**src/rtl/regfile_seq_pkg.sv**
```systemverilog
// rtl/regfile_seq_pkg.sv - opcodes and state encoding shared by the register-file sequencer
package regfile_seq_pkg;

  localparam logic [1:0] OP_LOAD = 2'b00;
  localparam logic [1:0] OP_MOV  = 2'b01;
  localparam logic [1:0] OP_SWAP = 2'b10;
  localparam logic [1:0] OP_RSVD = 2'b11;

  typedef enum logic [2:0] {
    S_IDLE = 3'd0,
    S_RD1  = 3'd1,
    S_RD2  = 3'd2,
    S_WR1  = 3'd3,
    S_WR2  = 3'd4,
    S_DONE = 3'd5
  } state_t;

endpackage

```
**src/rtl/regfile_seq.sv**
```systemverilog
// rtl/regfile_seq.sv - expands LOAD/MOV/SWAP commands into register-file read/write cycles
module regfile_seq
  import regfile_seq_pkg::*;
#(
  parameter int DW = 16,
  parameter int AW = 3
) (
  input  logic          clk,
  input  logic          reset_n,
  input  logic          start,
  input  logic [1:0]    op,
  input  logic [AW-1:0] rd,
  input  logic [AW-1:0] rs,
  input  logic [DW-1:0] imm,
  input  logic [DW-1:0] rf_data_out,
  output logic [AW-1:0] rf_readnum,
  output logic [AW-1:0] rf_writenum,
  output logic          rf_write,
  output logic [DW-1:0] rf_data_in,
  output logic          busy,
  output logic          done,
  output logic          err
);

  state_t        state;
  state_t        next_state;

  logic [1:0]    cmd_op;
  logic [AW-1:0] cmd_rd;
  logic [AW-1:0] cmd_rs;
  logic [DW-1:0] cmd_imm;
  logic [DW-1:0] tmp_a;
  logic [DW-1:0] tmp_b;

  // State register; reset returns to IDLE so no write can follow an abort.
  always_ff @(posedge clk or negedge reset_n) begin
    if (!reset_n) begin
      state <= S_IDLE;
    end else begin
      state <= next_state;
    end
  end

  // Next-state sequencing per command; start only counts in IDLE.
  always_comb begin
    next_state = state;
    case (state)
      S_IDLE: begin
        if (start) begin
          case (op)
            OP_LOAD: next_state = S_WR1;
            OP_MOV:  next_state = S_RD1;
            OP_SWAP: next_state = S_RD1;
            default: next_state = S_DONE;
          endcase
        end
      end
      S_RD1:   next_state = (cmd_op == OP_SWAP) ? S_RD2 : S_WR1;
      S_RD2:   next_state = S_WR1;
      S_WR1:   next_state = (cmd_op == OP_SWAP) ? S_WR2 : S_DONE;
      S_WR2:   next_state = S_DONE;
      S_DONE:  next_state = S_IDLE;
      default: next_state = S_IDLE;
    endcase
  end

  // Latch the command once at acceptance so later input changes are ignored.
  always_ff @(posedge clk or negedge reset_n) begin
    if (!reset_n) begin
      cmd_op  <= OP_LOAD;
      cmd_rd  <= '0;
      cmd_rs  <= '0;
      cmd_imm <= '0;
    end else if (state == S_IDLE && start) begin
      cmd_op  <= op;
      cmd_rd  <= rd;
      cmd_rs  <= rs;
      cmd_imm <= imm;
    end
  end

  // Read index is registered so it is valid for the whole RD cycle and holds afterwards.
  always_ff @(posedge clk or negedge reset_n) begin
    if (!reset_n) begin
      rf_readnum <= '0;
    end else if (state == S_IDLE && next_state == S_RD1) begin
      rf_readnum <= (op == OP_SWAP) ? rd : rs;
    end else if (state == S_RD1 && next_state == S_RD2) begin
      rf_readnum <= cmd_rs;
    end
  end

  // Capture combinational read data at the edge that ends each RD cycle.
  always_ff @(posedge clk or negedge reset_n) begin
    if (!reset_n) begin
      tmp_a <= '0;
      tmp_b <= '0;
    end else if (state == S_RD1) begin
      tmp_a <= rf_data_out;
    end else if (state == S_RD2) begin
      tmp_b <= rf_data_out;
    end
  end

  // Moore outputs decoded from the state and the latched command.
  always_comb begin
    busy        = (state != S_IDLE);
    done        = (state == S_DONE);
    err         = (state == S_DONE) && (cmd_op == OP_RSVD);
    rf_write    = (state == S_WR1) || (state == S_WR2);
    rf_writenum = (state == S_WR2) ? cmd_rs : cmd_rd;
    rf_data_in  = tmp_b;
    if (state == S_WR2) begin
      rf_data_in = tmp_a;
    end else begin
      case (cmd_op)
        OP_LOAD: rf_data_in = cmd_imm;
        OP_MOV:  rf_data_in = tmp_a;
        default: rf_data_in = tmp_b;
      endcase
    end
  end

endmodule
```
**config.mk**
```make
export PLATFORM = asap7
export DESIGN_NAME = regfile_seq
export DESIGN_NICKNAME = d
export VERILOG_FILES = /design/src/rtl/regfile_seq_pkg.sv /design/src/rtl/regfile_seq.sv
export SDC_FILE = /design/constraint.sdc
export NUM_CORES = 1
export LEC_CHECK = 0
export BUFFER_PORTS_ARGS = -buffer_cell BUFx4_ASAP7_75t_R
export CORE_UTILIZATION = 25
export CORNER = WC
export DETAILED_ROUTE_END_ITERATION = 10
export SYNTH_ARGS = -nofsm -noshare
export SYNTH_HDL_FRONTEND = slang
export SYNTH_SLANG_ARGS = --single-unit
```
**constraint.sdc**
```tcl
# times in ps, capacitances in fF
create_clock -name clk -period 400 [get_ports clk]
set_input_delay 40 -clock clk [delete_from_list [all_inputs] [get_ports clk]]
set_output_delay 40 -clock clk [all_outputs]
set_load 2 [all_outputs]
```
**asap7_excerpts/config.mk**
```make
# Some lines of asap7/config.mk
# A value set with ?= is a default, which the design's own settings replace.
export DONT_USE_CELLS          = *x1p*_ASAP7* *xp*_ASAP7*
export DONT_USE_CELLS          += SDF* ICG*
export IO_PLACER_H             ?= M4
export IO_PLACER_V             ?= M5
export PLACE_DENSITY ?= 0.60
export MIN_ROUTING_LAYER       ?= M2
export MIN_CLK_ROUTING_LAYER   ?= M4
export MAX_ROUTING_LAYER       ?= M7
```
**asap7_excerpts/tech.lef**
```lef
# Some lines of asap7/lef/asap7_tech_1x_201209.lef
LAYER M1
  TYPE ROUTING ;
  DIRECTION VERTICAL ;
  PITCH 0.036 ;
  WIDTH 0.018 ;
END M1
LAYER M2
  TYPE ROUTING ;
  DIRECTION HORIZONTAL ;
  WIDTH 0.018 ;
  PITCH 0.045 0.036 ;
END M2
LAYER M3
  TYPE ROUTING ;
  DIRECTION VERTICAL ;
  PITCH 0.036 ;
  WIDTH 0.018 ;
END M3
LAYER M4
  TYPE ROUTING ;
  DIRECTION HORIZONTAL ;
  PITCH 0.048 ;
  WIDTH 0.024 ;
END M4
LAYER M5
  TYPE ROUTING ;
  DIRECTION VERTICAL ;
  PITCH 0.048 ;
  WIDTH 0.024 ;
END M5
LAYER M6
  TYPE ROUTING ;
  DIRECTION HORIZONTAL ;
  PITCH 0.064 ;
  WIDTH 0.032 ;
END M6
LAYER M7
  TYPE ROUTING ;
  DIRECTION VERTICAL ;
  PITCH 0.064 ;
  WIDTH 0.032 ;
  TYPE ROUTING ;
  DIRECTION VERTICAL ;
END M7
# Some lines of asap7/lef/asap7sc7p5t_28_R_1x_220121a.lef
SITE asap7sc7p5t
  CLASS CORE ;
  SIZE 0.054 BY 0.270 ;
END asap7sc7p5t
```
**asap7_excerpts/setRC.tcl**
```tcl
# Some lines of asap7/setRC.tcl
# Resistance in kohm and capacitance in fF, per um of wire. Final timing uses extracted values instead.
set_layer_rc -layer M2 -resistance 4.62311E-02 -capacitance 1.84542E-01
set_layer_rc -layer M3 -resistance 3.63251E-02 -capacitance 1.53955E-01
set_layer_rc -layer M4 -resistance 2.03083E-02 -capacitance 1.89434E-01
set_layer_rc -layer M5 -resistance 1.93005E-02 -capacitance 1.71593E-01
set_layer_rc -layer M6 -resistance 1.18619E-02 -capacitance 1.76146E-01
set_layer_rc -layer M7 -resistance 1.25311E-02 -capacitance 1.47030E-01
set_wire_rc -signal -resistance 3.23151E-02 -capacitance 1.73323E-01
set_wire_rc -clock -resistance 5.13971E-02 -capacitance 1.44549E-01
```
**asap7_excerpts/cells.lib**
```liberty
/* An excerpt, not the whole library; the values are those that the flow read. Cells: for some kinds
   of gate, the type with the most total area after synthesis. It also covers part of the worst
   setup path after synthesis. Some of that path's arcs have their delay table, with only the index
   points near the path's slews and loads. Where several tables fit an arc's edges, the slowest sets
   its delay; tables that set no delay on this path are left out. Units and nominal conditions, the
   same in each file, are given once. Other cells, attributes and tables are omitted. */
/* asap7/lib/NLDM/asap7sc7p5t_AO_RVT_SS_nldm_211120.lib.gz */
library (asap7sc7p5t_AO_RVT_SS_nldm_211120) {
  delay_model : table_lookup;
  capacitive_load_unit (1,ff);
  leakage_power_unit : "1pW";
  time_unit : "1ps";
  voltage_unit : "1V";
  input_threshold_pct_fall : 50;
  input_threshold_pct_rise : 50;
  nom_temperature : 100;
  nom_voltage : 0.63;
  output_threshold_pct_fall : 50;
  output_threshold_pct_rise : 50;
  slew_lower_threshold_pct_fall : 10;
  slew_lower_threshold_pct_rise : 10;
  slew_upper_threshold_pct_fall : 90;
  slew_upper_threshold_pct_rise : 90;
  operating_conditions (PVT_0P63V_100C) {
    process : 1;
    temperature : 100;
    voltage : 0.63;
  }
  lu_table_template (delay_template_7x7_x1) {
    variable_1 : input_net_transition;
    variable_2 : total_output_net_capacitance;
  }
  cell (AO21x1_ASAP7_75t_R) {
    area : 0.08748;
    leakage_power () {
      value : 1595.57;
    }
    pin (Y) {
      direction : output;
      function : "(A1 * A2) + (B)";
    }
    pin (A1) {
      direction : input;
      capacitance : 0.514506;
    }
    pin (A2) {
      direction : input;
      capacitance : 0.528252;
    }
    pin (B) {
      direction : input;
      capacitance : 0.529141;
    }
  }
  cell (AO21x2_ASAP7_75t_R) {
    area : 0.10206;
    pin (Y) {
      direction : output;
      function : "(A1 * A2) + (B)";
      timing () {
        related_pin : "B";
        timing_sense : positive_unate;
        timing_type : combinational;
        when : "(!A1 * A2)";
        cell_fall (delay_template_7x7_x1) {
          index_1 ("10, 20, 40");
          index_2 ("1.44, 2.88, 5.76");
          values ( \
            "39.7375, 45.0613, 53.7826", \
            "42.0918, 47.4237, 56.1538", \
            "47.041, 52.3515, 61.021" \
          );
        }
      }
    }
    pin (A1) {
      direction : input;
      capacitance : 0.514953;
    }
    pin (A2) {
      direction : input;
      capacitance : 0.529686;
    }
    pin (B) {
      direction : input;
      capacitance : 0.530288;
    }
  }
}
/* asap7/lib/NLDM/asap7sc7p5t_INVBUF_RVT_SS_nldm_220122.lib.gz */
library (asap7sc7p5t_INVBUF_RVT_SS_nldm_211120) {
  lu_table_template (delay_template_7x7_x1) {
    variable_1 : input_net_transition;
    variable_2 : total_output_net_capacitance;
  }
  cell (BUFx12f_ASAP7_75t_R) {
    area : 0.26244;
    pin (Y) {
      direction : output;
      function : "A";
      timing () {
        related_pin : "A";
        timing_sense : positive_unate;
        timing_type : combinational;
        cell_fall (delay_template_7x7_x1) {
          index_1 ("10, 20, 40");
          index_2 ("5.76, 11.52");
          values ( \
            "25.4986, 28.969", \
            "29.0593, 32.5401", \
            "35.9052, 39.4659" \
          );
        }
      }
    }
    pin (A) {
      direction : input;
      capacitance : 2.17579;
    }
  }
  cell (BUFx6f_ASAP7_75t_R) {
    area : 0.1458;
    pin (Y) {
      direction : output;
      function : "A";
      timing () {
        related_pin : "A";
        timing_sense : positive_unate;
        timing_type : combinational;
        cell_fall (delay_template_7x7_x1) {
          index_1 ("40, 80");
          index_2 ("2.88, 5.76, 11.52");
          values ( \
            "35.6888, 39.0962, 44.7122", \
            "45.8207, 49.4843, 55.4354" \
          );
        }
      }
    }
    pin (A) {
      direction : input;
      capacitance : 1.11924;
    }
  }
}
/* asap7/lib/NLDM/asap7sc7p5t_OA_RVT_SS_nldm_211120.lib.gz */
library (asap7sc7p5t_OA_RVT_SS_nldm_211120) {
  lu_table_template (delay_template_7x7_x1) {
    variable_1 : input_net_transition;
    variable_2 : total_output_net_capacitance;
  }
  cell (OAI22x1_ASAP7_75t_R) {
    area : 0.1458;
    leakage_power () {
      value : 2409.13;
    }
    pin (Y) {
      direction : output;
      function : "(!A1 * !A2) + (!B1 * !B2)";
      timing () {
        related_pin : "A2";
        timing_sense : negative_unate;
        timing_type : combinational;
        when : "(!A1 * B1 * !B2)";
        cell_fall (delay_template_7x7_x1) {
          index_1 ("10, 20, 40");
          index_2 ("0.72, 1.44");
          values ( \
            "13.9624, 17.2246", \
            "17.3263, 20.5444", \
            "22.4476, 26.7413" \
          );
        }
      }
    }
    pin (A1) {
      direction : input;
      capacitance : 0.986373;
    }
    pin (A2) {
      direction : input;
      capacitance : 1.12479;
    }
    pin (B1) {
      direction : input;
      capacitance : 0.900174;
    }
    pin (B2) {
      direction : input;
      capacitance : 1.03847;
    }
  }
}
/* asap7/lib/NLDM/asap7sc7p5t_SEQ_RVT_SS_nldm_220123.lib */
library (asap7sc7p5t_SEQ_RVT_SS_nldm_220123) {
  lu_table_template (delay_template_7x7) {
    variable_1 : input_net_transition;
    variable_2 : total_output_net_capacitance;
  }
  cell (DFFASRHQNx1_ASAP7_75t_R) {
    area : 0.37908;
    leakage_power () {
      value : 4004.39;
    }
    pin (QN) {
      direction : output;
      function : "IQN";
      timing () {
        related_pin : "CLK";
        timing_sense : non_unate;
        timing_type : rising_edge;
        cell_fall (delay_template_7x7) {
          index_1 ("5, 10, 20");
          index_2 ("0.72, 1.44, 2.88");
          values ( \
            "80.3453, 89.6984, 103.894", \
            "82.1774, 91.5516, 105.75", \
            "85.879, 95.2297, 109.433" \
          );
        }
      }
    }
    pin (CLK) {
      direction : input;
      capacitance : 0.433982;
    }
    pin (D) {
      direction : input;
      capacitance : 0.527811;
    }
    pin (RESETN) {
      direction : input;
      capacitance : 0.704025;
    }
    pin (SETN) {
      direction : input;
      capacitance : 1.02641;
    }
    ff (IQN,IQNN) {
      clear : "!SETN";
      clocked_on : "CLK";
      next_state : "!D";
      preset : "!RESETN";
    }
  }
}
/* asap7/lib/NLDM/asap7sc7p5t_SIMPLE_RVT_SS_nldm_211120.lib.gz */
library (asap7sc7p5t_SIMPLE_RVT_SS_nldm_211120) {
  lu_table_template (delay_template_7x7_x1) {
    variable_1 : input_net_transition;
    variable_2 : total_output_net_capacitance;
  }
  cell (AND2x4_ASAP7_75t_R) {
    area : 0.1458;
    pin (Y) {
      direction : output;
      function : "(A * B)";
      timing () {
        related_pin : "A";
        timing_sense : positive_unate;
        timing_type : combinational;
        cell_fall (delay_template_7x7_x1) {
          index_1 ("10, 20");
          index_2 ("2.88, 5.76");
          values ( \
            "30.2668, 34.9419", \
            "33.8165, 38.4801" \
          );
        }
      }
    }
    pin (A) {
      direction : input;
      capacitance : 0.952813;
    }
    pin (B) {
      direction : input;
      capacitance : 0.914873;
    }
  }
  cell (NAND2x2_ASAP7_75t_R) {
    area : 0.1458;
    pin (Y) {
      direction : output;
      function : "(!A) + (!B)";
      timing () {
        related_pin : "B";
        timing_sense : negative_unate;
        timing_type : combinational;
        cell_rise (delay_template_7x7_x1) {
          index_1 ("10, 20, 40");
          index_2 ("5.76, 11.52");
          values ( \
            "28.5666, 47.2106", \
            "32.0957, 50.7864", \
            "39.4848, 58.0699" \
          );
        }
      }
    }
    pin (A) {
      direction : input;
      capacitance : 1.79122;
    }
    pin (B) {
      direction : input;
      capacitance : 1.91095;
    }
  }
  cell (NOR2x1_ASAP7_75t_R) {
    area : 0.08748;
    leakage_power () {
      value : 1352.53;
    }
    pin (Y) {
      direction : output;
      function : "(!A * !B)";
    }
    pin (A) {
      direction : input;
      capacitance : 0.940205;
    }
    pin (B) {
      direction : input;
      capacitance : 0.955654;
    }
  }
}
```
# == Use of the excerpt's cells after synthesis ==
# synth_cells_by_type
cell,n,total_area_um2
DFFASRHQNx1,62,23.503
AO21x1,68,5.949
NOR2x1,54,4.724
OAI22x1,15,2.187
BUFx6f,6,0.875
BUFx12f,2,0.525
AND2x4,2,0.292
NAND2x2,1,0.146
AO21x2,1,0.102
types not in the excerpt (21),96,9.477
total,307,47.779

# == Slew, load and delay along the worst setup path after synthesis ==
# OpenSTA, ideal clock, no wires.
# synth_path_start
path_kind,reg-to-output
launch_clk_at_ps,0.0
# synth_arcs
cell,arc,edge_in_out,input_slew_ps,output_load_fF,cell_delay_ps,t_out_ps
DFFASRHQNx1,CLK to QN,rise to fall,0.0,1.12,83.7,83.7
BUFx6f,A to Y,fall to fall,40.5,5.36,38.7,122.4
AND2x4,A to Y,fall to fall,17.0,2.71,32.5,154.9
BUFx12f,A to Y,fall to fall,14.7,7.34,28.1,183.0
NAND2x2,B to Y,fall to rise,14.2,8.13,37.7,220.7
BUFx12f,A to Y,rise to rise,68.4,9.95,42.4,263.1
OAI22x1,A2 to Y,rise to fall,21.1,0.53,16.7,279.9
AO21x2,B to Y,fall to fall,27.2,2.00,45.9,325.8
# synth_capture
t_arrival_ps,325.8
t_required_ps,360.0
setup_slack_ps,34.2

==> results <==
- The clock-pin slew on the worst setup and hold paths is 31 ps.
- The number of top-level design ports is 69.
- The final hold violation count is 0.
- STA puts the critical path data required time at 360 ps.
- The critical path startpoint category is a flip-flop.
- The worst setup path is captured at a primary output.
- The estimated wirelength of the detail-placed design is 800 µm.
- The floorplan step set the die height to 15.8 µm.
- The weighted congestion reported at the end of routability-driven placement is 0.573.
- The setup slack after layout is -39.6 ps.
- In this run, synthesis produced a sequential element count of 62.
- The sequential cell area in the final layout is 23.5 µm².
- The worst endpoint data arrival time is 400 ps.
- In the routed design, unresolved DRC markers number 0.
- The global-route wire length before repair is 1740 µm.
- Relative to the synthesized area, the layout overhead comes to 37.4%.
- Setup repair after global routing could not meet its margin everywhere.
- The CTS tree is built.
- The clock skew after layout is 6.48 ps.
- The port buffer count is 68.
- The number of H-tree levels is 3.
- The number of buffers between clock root and the deepest sink is 2.
- The final reports fail on negative setup slack.
- The number of placement rows is 50.
- Across the VDD grid, the largest voltage drop is 3.17 mV.
- Across the run, the number of max-cap violations was 0.
- Timing would allow up to 2270 MHz.
- Entering global routing, the biggest net connects 63 pins.
- The average instance in the mapped netlist occupies 0.156 µm².
- The layout net count is 534.
- The footprint of the multi-input gates is 21.1 µm².
- The power density relative to cell area is 14700 nW/µm².
- The initial DRC count is 87.
- Leaving out fill and tap cells, the most frequent cell in the layout is AO21x1_ASAP7_75t_R.
- The sum of negative setup slack is -712 ps.
- The fill cell total of the finished layout is 867.
- The worst path in the final design needs a cycle of 440 ps, including I/O delays and setup.
- The antenna diode instance count is 0.
- Leaving out fill and tap cells, the most frequent cells in the layout are AO21x1_ASAP7_75t_R, DFFASRHQNx1_ASAP7_75t_R, TIEHIx1_ASAP7_75t_R.
- Setup violations remaining at the end of the flow were counted as 22.
- The maximum fanout along the worst path is 5.
- The number of max-slew violations in the final report is 0.
- After synthesis, the largest area contributor takes up 49.2% of total cell area.
- The period utilization is 110%.
- Summed over all layers, the routed wires come to 1090 µm.
- Headroom to the max-slew limit came out at 19.2%.
- For this configuration, the core starts out at a cell density of 25.7%.
- The clock insertion delay at the later pin of the skew report is 91 ps.
- The minimum setup slack after placement is 1.66 ps.
- The root cell of the clock tree is BUFx4_ASAP7_75t_R.
- After detailed routing, the average wire length per cell comes to 1.83 µm.
- After synthesis the cells add up to 47.8 µm².
- For this run, the number of Yosys warnings is 1.
- The critical path in this run is classified as flip-flop to primary output.
- The biggest area contributor in the post-synthesis netlist is DFFASRHQNx1_ASAP7_75t_R.
- The die area is 250 µm².
- The total track usage is 5.54%.
- For the pin with the worst max-slew slack, the measured transition is 259 ps.
- In the synthesized netlist, the number of instances is 307.
- The proportion of layout cells with a drive suffix above 1 is 36.7%.
- The flow ran to the end, but the final reports show violations.
- Global routing finished with a remaining overflow of 0.
- The number of nets with antenna violations after detailed routing is 0.
- The die outline width is 15.8 µm.
- Summing over every cut layer, the via total after detailed routing is 3635.
- By area the synthesized netlist is led by DFFASRHQNx1_ASAP7_75t_R, AO21x1_ASAP7_75t_R, NOR2x1_ASAP7_75t_R.
- Dividing the detail-routed via count by the number of cells gives 6.10.
- The tree built by TritonCTS fans out to 62 sinks.
- The number of distinct library cells after synthesis is 30.
- The number of global-route vias before repair is 3486.
- The detailed-routing iteration count for the pre-antenna-repair pass is 2.
- The static leakage is 645 nW.
- The type of the most critical hold path is primary input to asynchronous set/reset pin.
- The number of buffers added by the clock tree synthesis step is 9.
- The core box area is 186 µm².
- Of the synthesized area, sequential elements account for 49.2%.
==> through the flow <==
stage | utilization [%] | instances | power, mW | cell area [µm²] | hold WS (ps)
floorplan | - | 368 | 0.686 | 50.4 | 11.8
global placement | 31.7 | 529 | 0.801 | 59.0 | 88.3
detailed placement | 31.7 | 529 | 0.805 | 59.0 | 88.7
CTS | 35.3 | 596 | 0.973 | 65.6 | 11.0
global route | 35.3 | 596 | 1.01 | 65.6 | 2.34
finish | 35.3 | 596 | 0.968 | 65.6 | 3.16
==> path summary, 6_finish.rpt <==
check | start | cells after the start | endpoint | slack [ps]
worst max-delay path | cmd_op[1] | 5 | rf_data_in[1] | -40
max in group asynchronous | reset_n | 2 | cmd_rd[0] | 315
min in group clk | imm[1] | 3 | cmd_imm[1] | 14
worst max register to register | state[0] | 5 | tmp_a[4] | 31
worst min-delay path | reset_n | 2 | cmd_imm[12] | 3
worst min register to register | tmp_b[11] | 2 | tmp_b[11] | 112
==> registers in the layout (all words and copies together), names as in the netlist <==
name        count
rf_readnum      3
cmd_imm        16
state           3
cmd_rs          3
cmd_rd          3
tmp_b          16
cmd_op          2
tmp_a          16
==> repair_timing <==
item / in CTS / in global routing
cloned: 0 / 0
gates resized for setup: 43 / 0
endpoints found under the hold margin: 69 / 0
pin swaps: 15 / 8
setup endpoints to repair: 22 / 22
setup buffers: 10 / 0
hold buffers: 41 / 0
==> per-layer routing <==
metal | up-vias | wire length [µm] | global-route usage (%) | share of wire (%)
M7 | - | 0 | 0 | 0
M6 | 0 | 0 | 0 | 0
M2 | 2009 | 410 | 11.9 | 38
M1 | 1374 | - | - | -
M4 | 48 | 103 | 2.32 | 9.4
M5 | 0 | 45 | 1.97 | 4.1
M3 | 204 | 533 | 10.9 | 49
==> cell families after synthesis <==
| kind of cell | count (synthesis) | synth area share (%) |
|---|---|---|
| AND/OR/NAND/NOR | 94 | 18.0 |
| AO/OA/AOI/OAI | 114 | 25.7 |
| flip-flops | 62 | 49.2 |
| XOR/XNOR | 1 | 0.336 |
| other | 1 | 0.0915 |
| buffers and inverters | 35 | 6.71 |
==> synth_stat cells, drive strengths merged <==
library cell  instances
INV                  13
NOR2                 54
AND2                  2
XNOR2                 1
BUF                  22
DFFASRHQN            62
AND5                  1
OR5                   2
OA21                 12
NOR3                  1
NAND2                12
OR4                   2
OR3                   2
AOI21                 3
AO31                  3
OA22                  5
AOI22                 6
OAI22                15
OA33                  1
AND3                 18
TIEHI                 1
AO21                 69
==> worst max-delay path, stage by stage, from the launching register on <==
cell and delay, ps:
DFFASRHQNx1_ASAP7_75t_R 117, BUFx3_ASAP7_75t_R 44, AO21x2_ASAP7_75t_R 55, OAI22x1_ASAP7_75t_R 26, AO21x1_ASAP7_75t_R 36, BUFx6f_ASAP7_75t_R 29
==> power by group <==
part | switching (mW) | internal, mW | total (mW)
clock | 0.0499 | 0.0628 | 0.113
combinational | 0.247 | 0.298 | 0.545
sequential | 0.0622 | 0.247 | 0.310
total | 0.359 | 0.608 | 0.968
==> final cells by class <==
class / count / area share (%)
tap: 100 / 4.44
sequential: 62 / 35.8
timing repair buffer: 134 / 19.7
clock inverter: 2 / 0.222
clock buffer: 14 / 2.62
tie: 62 / 4.13
inverter: 13 / 0.911
multi-input combinational: 209 / 32.2
Power figures use the tool's default switching activity.
